$ cat config.mk
export PLATFORM = ihp-sg13g2
export DESIGN_NAME = int_execution_unit
export DESIGN_NICKNAME = d
export VERILOG_FILES = /design/src/rtl/int_execution_unit_pkg.sv /design/src/rtl/int_execution_unit_alu.sv /design/src/rtl/int_execution_unit.sv
export SDC_FILE = /design/constraint.sdc
export NUM_CORES = 1
export LEC_CHECK = 0
export ABC_AREA = 0
export BUFFER_PORTS_ARGS = -buffer_cell sg13g2_buf_4
export CAP_MARGIN = 20
export CORE_ASPECT_RATIO = 1.25
export CORE_MARGIN = 22
export CORE_UTILIZATION = 30
export DETAILED_ROUTE_END_ITERATION = 12
export PLACE_DENSITY = 0.5
export SLEW_MARGIN = 20
export SYNTH_ARGS = -nofsm -noshare
export SYNTH_HDL_FRONTEND = slang
export SYNTH_SLANG_ARGS = --single-unit
$ cat constraint.sdc
create_clock -name clk -period 3.2 [get_ports clk]
set_input_delay 0.32 -clock clk [delete_from_list [all_inputs] [get_ports clk]]
set_output_delay 0.32 -clock clk [all_outputs]
set_load 0.005 [all_outputs]
$ cat src/rtl/int_execution_unit_pkg.sv
`default_nettype none
// ============================================================================
// Module      : int_execution_unit_pkg
// Description : Shared opcodes, ALU operation enum, result-buffer struct and decoder.
// Revision    : 1.0 - initial release
// ============================================================================
package int_execution_unit_pkg;

    localparam logic [6:0] C_OPC_RTYPE = 7'b0110011;
    localparam logic [6:0] C_OPC_ITYPE = 7'b0010011;
    localparam logic [6:0] C_OPC_LUI   = 7'b0110111;

    typedef enum logic [3:0] {
        ALU_ADD,
        ALU_SUB,
        ALU_SLL,
        ALU_SLT,
        ALU_SLTU,
        ALU_XOR,
        ALU_SRL,
        ALU_SRA,
        ALU_OR,
        ALU_AND,
        ALU_PASS,
        ALU_ZERO
    } alu_op_t;

    typedef struct packed {
        logic        valid;
        logic [5:0]  tag;
        logic [31:0] data;
    } result_buf_t;

    // I-type never subtracts: funct7[5] of an ADDI is immediate bits, not a SUB select.
    function automatic alu_op_t decode_alu_op(
        input logic [6:0] opcode,
        input logic [2:0] funct3,
        input logic       funct7_b5
    );
        alu_op_t op;
        op = ALU_ZERO;
        if (opcode == C_OPC_LUI) begin
            op = ALU_PASS;
        end else if (opcode == C_OPC_RTYPE || opcode == C_OPC_ITYPE) begin
            case (funct3)
                3'b000:  op = (opcode == C_OPC_RTYPE && funct7_b5) ? ALU_SUB : ALU_ADD;
                3'b001:  op = ALU_SLL;
                3'b010:  op = ALU_SLT;
                3'b011:  op = ALU_SLTU;
                3'b100:  op = ALU_XOR;
                3'b101:  op = funct7_b5 ? ALU_SRA : ALU_SRL;
                3'b110:  op = ALU_OR;
                default: op = ALU_AND;
            endcase
        end
        return op;
    endfunction

endpackage
`default_nettype wire

$ cat src/rtl/int_execution_unit_alu.sv
`default_nettype none
// ============================================================================
// Module      : int_alu
// Description : Purely combinational 32-bit integer ALU for R-type, I-type and LUI.
// Revision    : 1.0 - initial release
// ============================================================================
module int_alu
    import int_execution_unit_pkg::*;
(
    input  logic [31:0] rs_data,
    input  logic [31:0] rt_data,
    input  logic [6:0]  opcode,
    input  logic [2:0]  funct3,
    input  logic [6:0]  funct7,
    output logic [31:0] result
);

    alu_op_t     w_op;
    logic [4:0]  w_shamt;
    logic        w_unused_funct7;

    assign w_op            = decode_alu_op(opcode, funct3, funct7[5]);
    assign w_shamt         = rt_data[4:0];
    assign w_unused_funct7 = ^{funct7[6], funct7[4:0]};

    always_comb begin
        result = 32'd0;
        case (w_op)
            ALU_ADD:  result = rs_data + rt_data;
            ALU_SUB:  result = rs_data - rt_data;
            ALU_SLL:  result = rs_data << w_shamt;
            ALU_SLT:  result = {31'd0, $signed(rs_data) < $signed(rt_data)};
            ALU_SLTU: result = {31'd0, rs_data < rt_data};
            ALU_XOR:  result = rs_data ^ rt_data;
            ALU_SRL:  result = rs_data >> w_shamt;
            ALU_SRA:  result = $unsigned($signed(rs_data) >>> w_shamt);
            ALU_OR:   result = rs_data | rt_data;
            ALU_AND:  result = rs_data & rt_data;
            ALU_PASS: result = rt_data;
            default:  result = 32'd0;
        endcase
    end

endmodule
`default_nettype wire

$ cat src/rtl/int_execution_unit.sv
`default_nettype none
// ============================================================================
// Module      : int_execution_unit
// Description : Integer execution unit with a single-entry CDB result buffer.
// Revision    : 1.0 - initial release
// ============================================================================
module int_execution_unit
    import int_execution_unit_pkg::*;
(
    input  logic        clk,
    input  logic        reset,
    input  logic        issueque_ready,
    input  logic [31:0] issueque_rs_data,
    input  logic [31:0] issueque_rt_data,
    input  logic [5:0]  issueque_rd_tag,
    input  logic [6:0]  issueque_opcode,
    input  logic [2:0]  issueque_funct3,
    input  logic [6:0]  issueque_funct7,
    output logic        issueblk_done,
    output logic        int_cdb_req,
    output logic [5:0]  int_cdb_tag,
    output logic [31:0] int_cdb_data,
    input  logic        cdb_grant
);

    result_buf_t r_buf;
    logic [31:0] w_alu_result;

    int_alu u_alu (
        .rs_data (issueque_rs_data),
        .rt_data (issueque_rt_data),
        .opcode  (issueque_opcode),
        .funct3  (issueque_funct3),
        .funct7  (issueque_funct7),
        .result  (w_alu_result)
    );

    // A grant frees the slot in the same cycle, so accept and drain can overlap.
    assign issueblk_done = !reset && issueque_ready && (!r_buf.valid || cdb_grant);

    always_ff @(posedge clk) begin
        if (reset) begin
            r_buf <= '0;
        end else if (issueblk_done) begin
            r_buf <= '{valid: 1'b1, tag: issueque_rd_tag, data: w_alu_result};
        end else if (cdb_grant) begin
            r_buf.valid <= 1'b0;
        end
    end

    assign int_cdb_req  = r_buf.valid;
    assign int_cdb_tag  = r_buf.tag;
    assign int_cdb_data = r_buf.data;

endmodule
`default_nettype wire
# Yosys cells after proc, flatten, opt, wreduce, memory -nomap -nowiden
# Index checks and enable logic that the tools add are counted.
# word_totals
reg_bits	39
input_bits	91
output_inout_bits	40
# classes
addsub	2
order_cmp	2
n_eq_ne	19
shift	3
n_mux	8
bitwise	3
n_reduce_logical	10
# ops
operator	count
$pmux W32 S11	1
$lt A32 B32 Y1	2
$add A32 B32 Y32	1
$and A32 B32 Y32	1
$or A32 B32 Y32	1
$shl A32 B5 Y32	1
$shr A32 B5 Y32	1
$sshr A32 B5 Y32	1
$sub A32 B32 Y32	1
$xor A32 B32 Y32	1
$pmux W4 S7	1
$eq A4 B3 Y1 const B	4
$eq A7 B6 Y1 const B	2
$eq A4 B4 Y1 const B	3
$eq A3 B3 Y1 const B	3
$eq A4 B2 Y1 const B	2
$mux W4	2
$eq A7 B5 Y1 const B	1
$eq A3 B2 Y1 const B	2
$eq A4 B1 Y1 const B	1
$logic_not A4 Y1	1
$mux W1	4
$eq A3 B1 Y1 const B	1
$logic_and A1 B1 Y1	3
4 further kinds	6

# Longest topological paths before layout
# Gate-level depths: netlist (run 1).
# depth
depth_word	8
mapped_depth	19

# Modules after synthesis
# From an unflattened synthesis (run 1), not the netlist that was laid out.
# hier_totals
hier_cells	1639
area_unflattened_um2	17923.3
# modules_own_cells
module	n_inst	cells_per_inst	area_per_inst_um2	seq_area_each_um2
int_alu	1	1466	14359.8	0.0
int_execution_unit	1	173	3563.5	1910.6

# Worst setup path before layout (run 1)
# No wires, ideal clock.
# synth_path
kind	in2reg
startpoint	input port issueque_rt_data[9]
endpoint	register r_buf (netlist bit int_cdb_data[27])
setup_time_ns	0.122
arrival_time_ns	2.215
t_required_ns	3.078
path_slack_ns	0.863
stages	18
path_cell_list	buf_4 -> xnor2_1 -> nor3_1 -> nand2_1 -> a221oi_1 -> buf_2 -> a21oi_2 -> o21ai_1 -> a21oi_2 -> o21ai_1 -> buf_4 -> a21o_1 -> buf_2 -> a21o_1 -> nor2b_2 -> a22oi_1 -> mux2_1 -> a21oi_2
# synth_between
elab_chain_len	2
elab_cells_between_ends	3
classes_between	2 x add/sub; 1 x mux
# synth_lines
element	line	text
start: declaration	int_execution_unit.sv:14	input logic [31:0] issueque_rt_data,
$sub A32 B32 Y32 / $add A32 B32 Y32 (equally long branches)	int_execution_unit_alu.sv:30, int_execution_unit_alu.sv:29	
$pmux W32 S11 *	int_execution_unit_alu.sv:28	case (w_op)
end signal: assignment	int_execution_unit.sv:45	r_buf <= '{valid: 1'b1, tag: issueque_rd_tag, data: w_alu_result};
end: declaration	int_execution_unit.sv:26	result_buf_t r_buf;
# Every way passes the cells marked *; elsewhere a longest branch is shown, timed or not.
# A chain may end at the register's enable or synchronous reset.

# Final worst setup path (run 1)
# layout_path
startpoint	input port issueque_rs_data[1]
endpoint	register r_buf (netlist bit int_cdb_data[31])
# layout_between
elab_chain_len	2
elab_cells_between_ends	6
classes_between	2 x add/sub; 3 x shift; 1 x mux
# layout_lines
element	line	text
start: declaration	int_execution_unit.sv:13	input logic [31:0] issueque_rs_data,
$sub A32 B32 Y32, or another cell as far along	int_execution_unit_alu.sv:30	ALU_SUB: result = rs_data - rt_data;
$pmux W32 S11 *	int_execution_unit_alu.sv:28	
# Marks and branches as above.

==> summary.txt, run 1 <==
Outcome
  – Status: complete, no violations

Timing
  – PnR worst setup slack: 0.3618 ns
  – Slew HR: 80.09%
  – Period utilisation layout: 88.69%
  – Final Max Slew Viols: 0
  – Setup TNS: 0 ns
  – Crit path time final: 2.838 ns
  – Worst hold slack: 0.2937 ns
  – Max Clock Freq: 352.3 MHz
  – Slew @ Worst Pin: 0.4992 ns
  – Max-fanout violation count: 0
  – Fin. Hold Viols: 0
  – Unrepaired setup endpoints after global routing: false
  – Layout Skew: 0.004527 ns
  – Setup violators final: 0

Die
  – Core ar.: 56770 µm²
  – DIE AREA: 80970 µm²
  – Row count: 70
  – Tap cells: 0
  – DIE WIDTH: 258.9 µm
  – Die span in y: 312.7 µm
  – Starting Density: 30.52%
  – # IOs: 131

Clock tree
  – CTS tree: done
  – Post-CTS setup buffer count: 0
  – CTS clk-pin slew, worst paths: 0.03 ns
  – Hold Buf Count CTS: 0
  – PostCTS Resize Cnt: 0
  – Clock Latency Late Sink: 0.19 ns
  – Clock tree buffer depth: 2
  – H-tree levels: 3
  – Root buffer cell: buf_8
  – Clock sink count: 39
  – Cts bufs inserted: 9

Global route
  – First-pass GRT wire length: 88310 µm
  – GRT Residual Overflow: 0
  – Gr usage total: 9.795%
  – Initial antenna violation count: 0
  – Vias in the first global route: 11750
  – Largest net degree at the start of global routing: 9

Synth
  – Post-synthesis average cell area: 10.67 µm²
  – Ys flop type: dfrbpq_1
  – Synth Cell Area: 17330 µm²
  – Synth area leaders: mux2_1, o21ai_1, dfrbpq_1
  – Top-area cell type share of the netlist area: 11.42%
  – Synthesized instance count: 1624
  – Yosys reg bits: 39
  – Largest area contributor in the netlist: mux2_1
  – Library cells used by synthesis: 37
  – Post-synth top cells: nor2_1, o21ai_1, a21oi_1
  – Post-synthesis sequential area ratio: 11.03%
  – Count leader, synth: nor2_1
  – Synth warn: 1

Power
  – VDD IR-drop max: 0.002008 V
  – Pwr Density: 105.5 nW/µm²
  – Tot Pwr: 2.048 mW
  – Leakage power: 2374 nW

Placement
  – DP Cell Count: 1782
  – Dpl hpwl: 53260 µm
  – Gpl congestion: 0.5997
  – IO buf count: 124
  – Pre-CTS WS: 0.1505 ns

Drt
  – WL final: 61810 µm
  – DR pass1 iterations: 5
  – Antenna-violating nets left: 0
  – Via/cell ratio: 6.882
  – Vias: 12330
  – WL/cell: 34.49 µm
  – First-iteration detailed-routing DRC count: 888
  – Residual DRC count: 0

Run
  – Max Cap Violations: 0

Finish
  – Nets@finish: 1884
  – Multi-input gate area: 13440 µm²
  – P&R area growth vs syn: 12.02%
  – Final Non-Filler Cells: 1792
  – Antenna diodes: 0
  – Fraction of layout cells with a size suffix above 1: 8.817%
  – Fillers: 4038
  – Reg area: 1911 µm²

Setup path
  – Critical path class: in2reg
  – Maximum fanout along the worst path: 8
  – Crit start category: primary input
  – CP Capture Type: flop
  – WP data required: 3.26 ns
  – Critical path arrival: 2.90 ns

Min path
  – Worst min path class: reg2reg
-- worst max-delay path, stage by stage --
cell	delay, ns
buf_4	0.07
buf_1	0.19
a21o_1	0.16
a221oi_1	0.11
buf_1	0.10
nand2b_1	0.19
a221oi_1	0.27
a21oi_2	0.17
o21ai_1	0.22
a21oi_2	0.12
o21ai_1	0.21
buf_1	0.15
o21ai_1	0.10
a221oi_1	0.17
nand2b_1	0.12
nor2_1	0.05
o21ai_1	0.09
a21oi_1	0.08
-- layout make-up --
cell class,instances,area share [%]
Multi-Input combinational cell,1330,69.25
Inverter,59,1.683
Clock inverter,1,0.02805
Tie cell,39,1.458
Clock buffer,9,1.094
Timing Repair Buffer,315,16.64
Sequential cell,39,9.844
-- state kept, by name, indices dropped and copies added, names as in the netlist --
signal / cells
int_cdb_data: 32
int_cdb_req: 1
int_cdb_tag: 6
-- placed cells by master, fill, tap and decap left out, types with 38 or more instances in the layout --
master | netlist | layout
a21oi_1 | 180 | 180
inv_1 | 58 | 59
mux2_1 | 109 | 109
buf_1 | 155 | 178
nand2_1 | 141 | 141
nor3_1 | 51 | 51
buf_4 | 8 | 125
a21o_1 | 40 | 40
nor2_1 | 258 | 258
dfrbpq_1 | 39 | 39
o21ai_1 | 212 | 212
tiehi | 1 | 39
xnor2_1 | 38 | 38
a221oi_1 | 44 | 44
nand3_1 | 42 | 42
-- per-layer routing --
layer   global-route usage (%)  up-vias  wire (µm)  share of wire, %
Metal5                       0        -         47             0.076
Metal1                       -     5933          -                 -
Metal3                   14.91      593      26620                43
Metal2                   24.71     5799      30510                49
Metal4                  0.5645        8       4635               7.5
-- path summary, 6_finish.rpt --
path	startpoint	slack, ns	cells after the start	end
max reg2reg	int_cdb_req	1.09	11	int_cdb_data[19]
min reg2reg	int_cdb_tag[2]	0.29	2	int_cdb_tag[2]
max	issueque_rs_data[1]	0.36	18	int_cdb_data[31]
min	int_cdb_tag[2]	0.29	2	int_cdb_tag[2]
-- logic make-up after synthesis --
group	synth area share (%)
simple gates	30.20
compound gates	29.78
buf+inv	11.35
mux	12.74
xor+xnor	4.860
flops	11.03
other cells	0.04189
-- report_power, final --
group / total [mW] / internal [mW] / switching, mW
registers: 0.715 / 0.702 / 0.0133
clock network: 0.357 / 0.207 / 0.148
logic: 0.975 / 0.404 / 0.571
-- metrics by stage --
step           utilization [%]  area, µm²
2_1_floorplan                -      17600
3_3_place_gp             33.80      19190
3_5_place_dp             33.80      19190
4_1_cts                  34.19      19410
5_1_grt                  34.19      19410
6_report                 34.19      19410
(Power assumes the default switching activity.)
==> run 2, diff against run 1 <==
CORE_UTILIZATION = 40   (was 30)
PLACE_DENSITY = 0.62   (was 0.5)
==> run 2 against run 1 <==
Largest power group unchanged; largest cell class unchanged; wire length shrank 7.7%; hold slack gained 0.00083 ns; critical path type unchanged; die area shrank 21%; combinational power shrank 2%; cell area shrank 0.65%.
==> summary.txt, run 2 (synthesis gave the netlist of run 1 again) <==
Outcome
  – Status: complete, no violations (unchanged)

Setup path
  – Cells on worst reg2reg path: 10 (was 11)
  – WP data required: 3.26 ns (about the same)
  – R2R setup slack: 1.09 ns (about the same)
  – Critical path class: in2reg (unchanged)
  – CP Capture Type: flop (unchanged)
  – Maximum fanout along the worst path: 8 (unchanged)
  – Crit path to: int_cdb_data[29] (was int_cdb_data[31])
  – R2r startpoint: int_cdb_req (unchanged)
  – RR Endpoint: int_cdb_data[17] (was int_cdb_data[19])
  – Crit start category: primary input (unchanged)
  – Critical path arrival: 3.03 ns (was 2.90 ns)
  – Critical Path Start: issueque_rs_data[1] (unchanged)

Timing
  – Final Max Slew Viols: 0 (unchanged)
  – Unrepaired setup endpoints after global routing: false (unchanged)
  – Worst hold slack: 0.2945 ns (was 0.2937 ns)
  – Slew HR: 74.61% (was 80.09%)
  – Layout Skew: 0.003301 ns (was 0.004527 ns)
  – Crit path time final: 2.972 ns (was 2.838 ns)
  – Slew @ Worst Pin: 0.6365 ns (was 0.4992 ns)
  – Max-fanout violation count: 0 (unchanged)
  – Period utilisation layout: 92.86% (was 88.69%)
  – Setup violators final: 0 (unchanged)
  – Max Clock Freq: 336.5 MHz (was 352.3 MHz)
  – Setup TNS: 0 ns (unchanged)
  – Fin. Hold Viols: 0 (unchanged)

Global route
  – Busiest grt layer: Metal2 (unchanged)
  – Initial antenna violation count: 0 (unchanged)
  – First-pass GRT wire length: 82910 µm (was 88310 µm)
  – Vias in the first global route: 11420 (was 11750)
  – GRT Residual Overflow: 0 (unchanged)
  – Largest net degree at the start of global routing: 9 (unchanged)
  – Metal3 Use GR: 17.76% (was 14.91%)
  – Gr usage total: 11.59% (was 9.795%)
  – Metal2 Track Usage GR: 28.42% (was 24.71%)
  – Grt Metal4 use: 1.355% (was 0.5645%)

Min path
  – Worst min path class: reg2reg (unchanged)

Finish
  – P&R area growth vs syn: 11.29% (was 12.02%)
  – Final Core Density: 45.02% (was 34.19%)
  – Nets@finish: 1871 (was 1884)
  – Commonest non-fill, non-tap cell in the layout: nor2_1 (unchanged)
  – Antenna diodes: 0 (unchanged)
  – Fillers: 2851 (was 4038)
  – Final Non-Filler Cells: 1779 (was 1792)
  – Multi-input gate area: 13440 µm² (unchanged)
  – Fraction of layout cells with a size suffix above 1: 8.488% (was 8.817%)
  – Max FFs per register: 32 (unchanged)
  – Most frequent cells in the layout: nor2_1, o21ai_1, a21oi_1 (unchanged)
  – Reg area: 1911 µm² (unchanged)

Power
  – Logic pwr share: 47.1% (was 47.6%)
  – Sw Pwr: 716.5 µW (was 732.5 µW)
  – Switching Share: 35.34% (was 35.77%)
  – Pwr Density: 105.2 nW/µm² (was 105.5 nW/µm²)
  – Clk pwr share: 17.7% (was 17.5%)
  – Int Pwr: 1.310 mW (was 1.313 mW)
  – Sequential share of power: 35.3% (was 34.9%)
  – VDD IR-drop max: 0.002809 V (was 0.002008 V)
  – Leakage power: 1537 nW (was 2374 nW)

Drt
  – Vias: 12330 (about the same)
  – DR pass1 iterations: 5 (unchanged)
  – Antenna-violating nets left: 0 (unchanged)
  – Residual DRC count: 0 (unchanged)
  – First-iteration detailed-routing DRC count: 1128 (was 888)
  – WL final: 57070 µm (was 61810 µm)
  – WL/cell: 32.08 µm (was 34.49 µm)
  – Via/cell ratio: 6.930 (was 6.882)

Clock tree
  – Clock Latency Late Sink: 0.18 ns (was 0.19 ns)
  – Post-CTS setup buffer count: 0 (unchanged)
  – Hold Buf Count CTS: 0 (unchanged)
  – Clock tree buffer depth: 2 (unchanged)
  – Root buffer cell: buf_8 (unchanged)
  – Cts bufs inserted: 9 (unchanged)
  – PostCTS Resize Cnt: 0 (unchanged)
  – Clock sink count: 39 (unchanged)
  – H-tree levels: 3 (unchanged)
  – CTS tree: done (unchanged)
  – CTS clk-pin slew, worst paths: 0.03 ns (about the same)

Die
  – DIE WIDTH: 230.2 µm (was 258.9 µm)
  – DIE AREA: 63680 µm² (was 80970 µm²)
  – # IOs: 131 (unchanged)
  – Tap cells: 0 (unchanged)
  – Starting Density: 40.45% (was 30.52%)
  – Core ar.: 42830 µm² (was 56770 µm²)
  – Row count: 61 (was 70)
  – Die span in y: 276.7 µm (was 312.7 µm)

Placement
  – Dpl hpwl: 49000 µm (was 53260 µm)
  – Gpl congestion: 0.6378 (was 0.5997)
  – DP Cell Count: 1769 (was 1782)
  – IO buf count: 124 (unchanged)

Run
  – Max Cap Violations: 0 (unchanged)
[run 2: cell types whose count changed in the layout (fill, tap and decap cells not counted)]
cell   delta
buf_1     -6
buf_2     -5
buf_4     -1
buf_8     -1
[run 2: routing by layer]
| layer | vias up | part of all wire [%] | wire, µm |
|---|---|---|---|
| Metal1 | 5895 | - | - |
| Metal2 | 5740 | 46 | 26440 |
| Metal3 | 678 | 43 | 24620 |
| Metal4 | 15 | 10 | 5909 |
| Metal5 | - | 0.17 | 98 |
[run 2: how the worst min path moves through the flow]
stage	from	end	slack, ns	cells after the start
floorplan	int_cdb_tag[0]	int_cdb_tag[0]	0.29	2
global placement	int_cdb_tag[1]	int_cdb_tag[1]	0.29	2
detailed placement	int_cdb_tag[2]	int_cdb_tag[2]	0.29	2
CTS	reset	int_cdb_req	0.29	2
global route	reset	int_cdb_req	0.29	2
finish	int_cdb_tag[2]	int_cdb_tag[2]	0.29	2
[run 2: final cells by class]
cell class / instances / area share [%]
sequential: 39 / 9.909
clock inverter: 1 / 0.02823
inverter: 59 / 1.694
timing repair buffer: 302 / 16.09
multi-input combinational: 1330 / 69.71
tie: 39 / 1.468
clock buffer: 9 / 1.101
[run 2: power by group through the flow]
stage,clock network [mW],logic [mW],registers [mW]
after floorplan,0,0.656,0.718
after global placement,0,0.924,0.720
after detailed placement,0,0.933,0.721
after CTS,0.370,0.937,0.715
after global routing,0.389,1.03,0.717
final,0.358,0.955,0.715
[run 2: per-stage QoR]
stage	setup slack, ns	area, µm²	total power [mW]
3_5_place_dp	0.08123	19060	1.654
2_1_floorplan	0.8629	17600	1.374
5_1_grt	0.07893	19280	2.140
4_1_cts	0.2827	19280	2.022
3_3_place_gp	0.1826	19060	1.644
6_report	0.2284	19280	2.028
[run 2: critical path, cell delays in order]
cell      delay (ns)
buf_4           0.07
buf_1           0.19
and3_1          0.20
a221oi_1        0.06
nand2b_1        0.26
a221oi_1        0.31
a21oi_2         0.17
o21ai_1         0.23
a21oi_2         0.12
o21ai_1         0.29
a21o_1          0.24
a21o_1          0.15
nor2b_2         0.12
nor2_1          0.04
a221oi_1        0.17
nor3_1          0.07
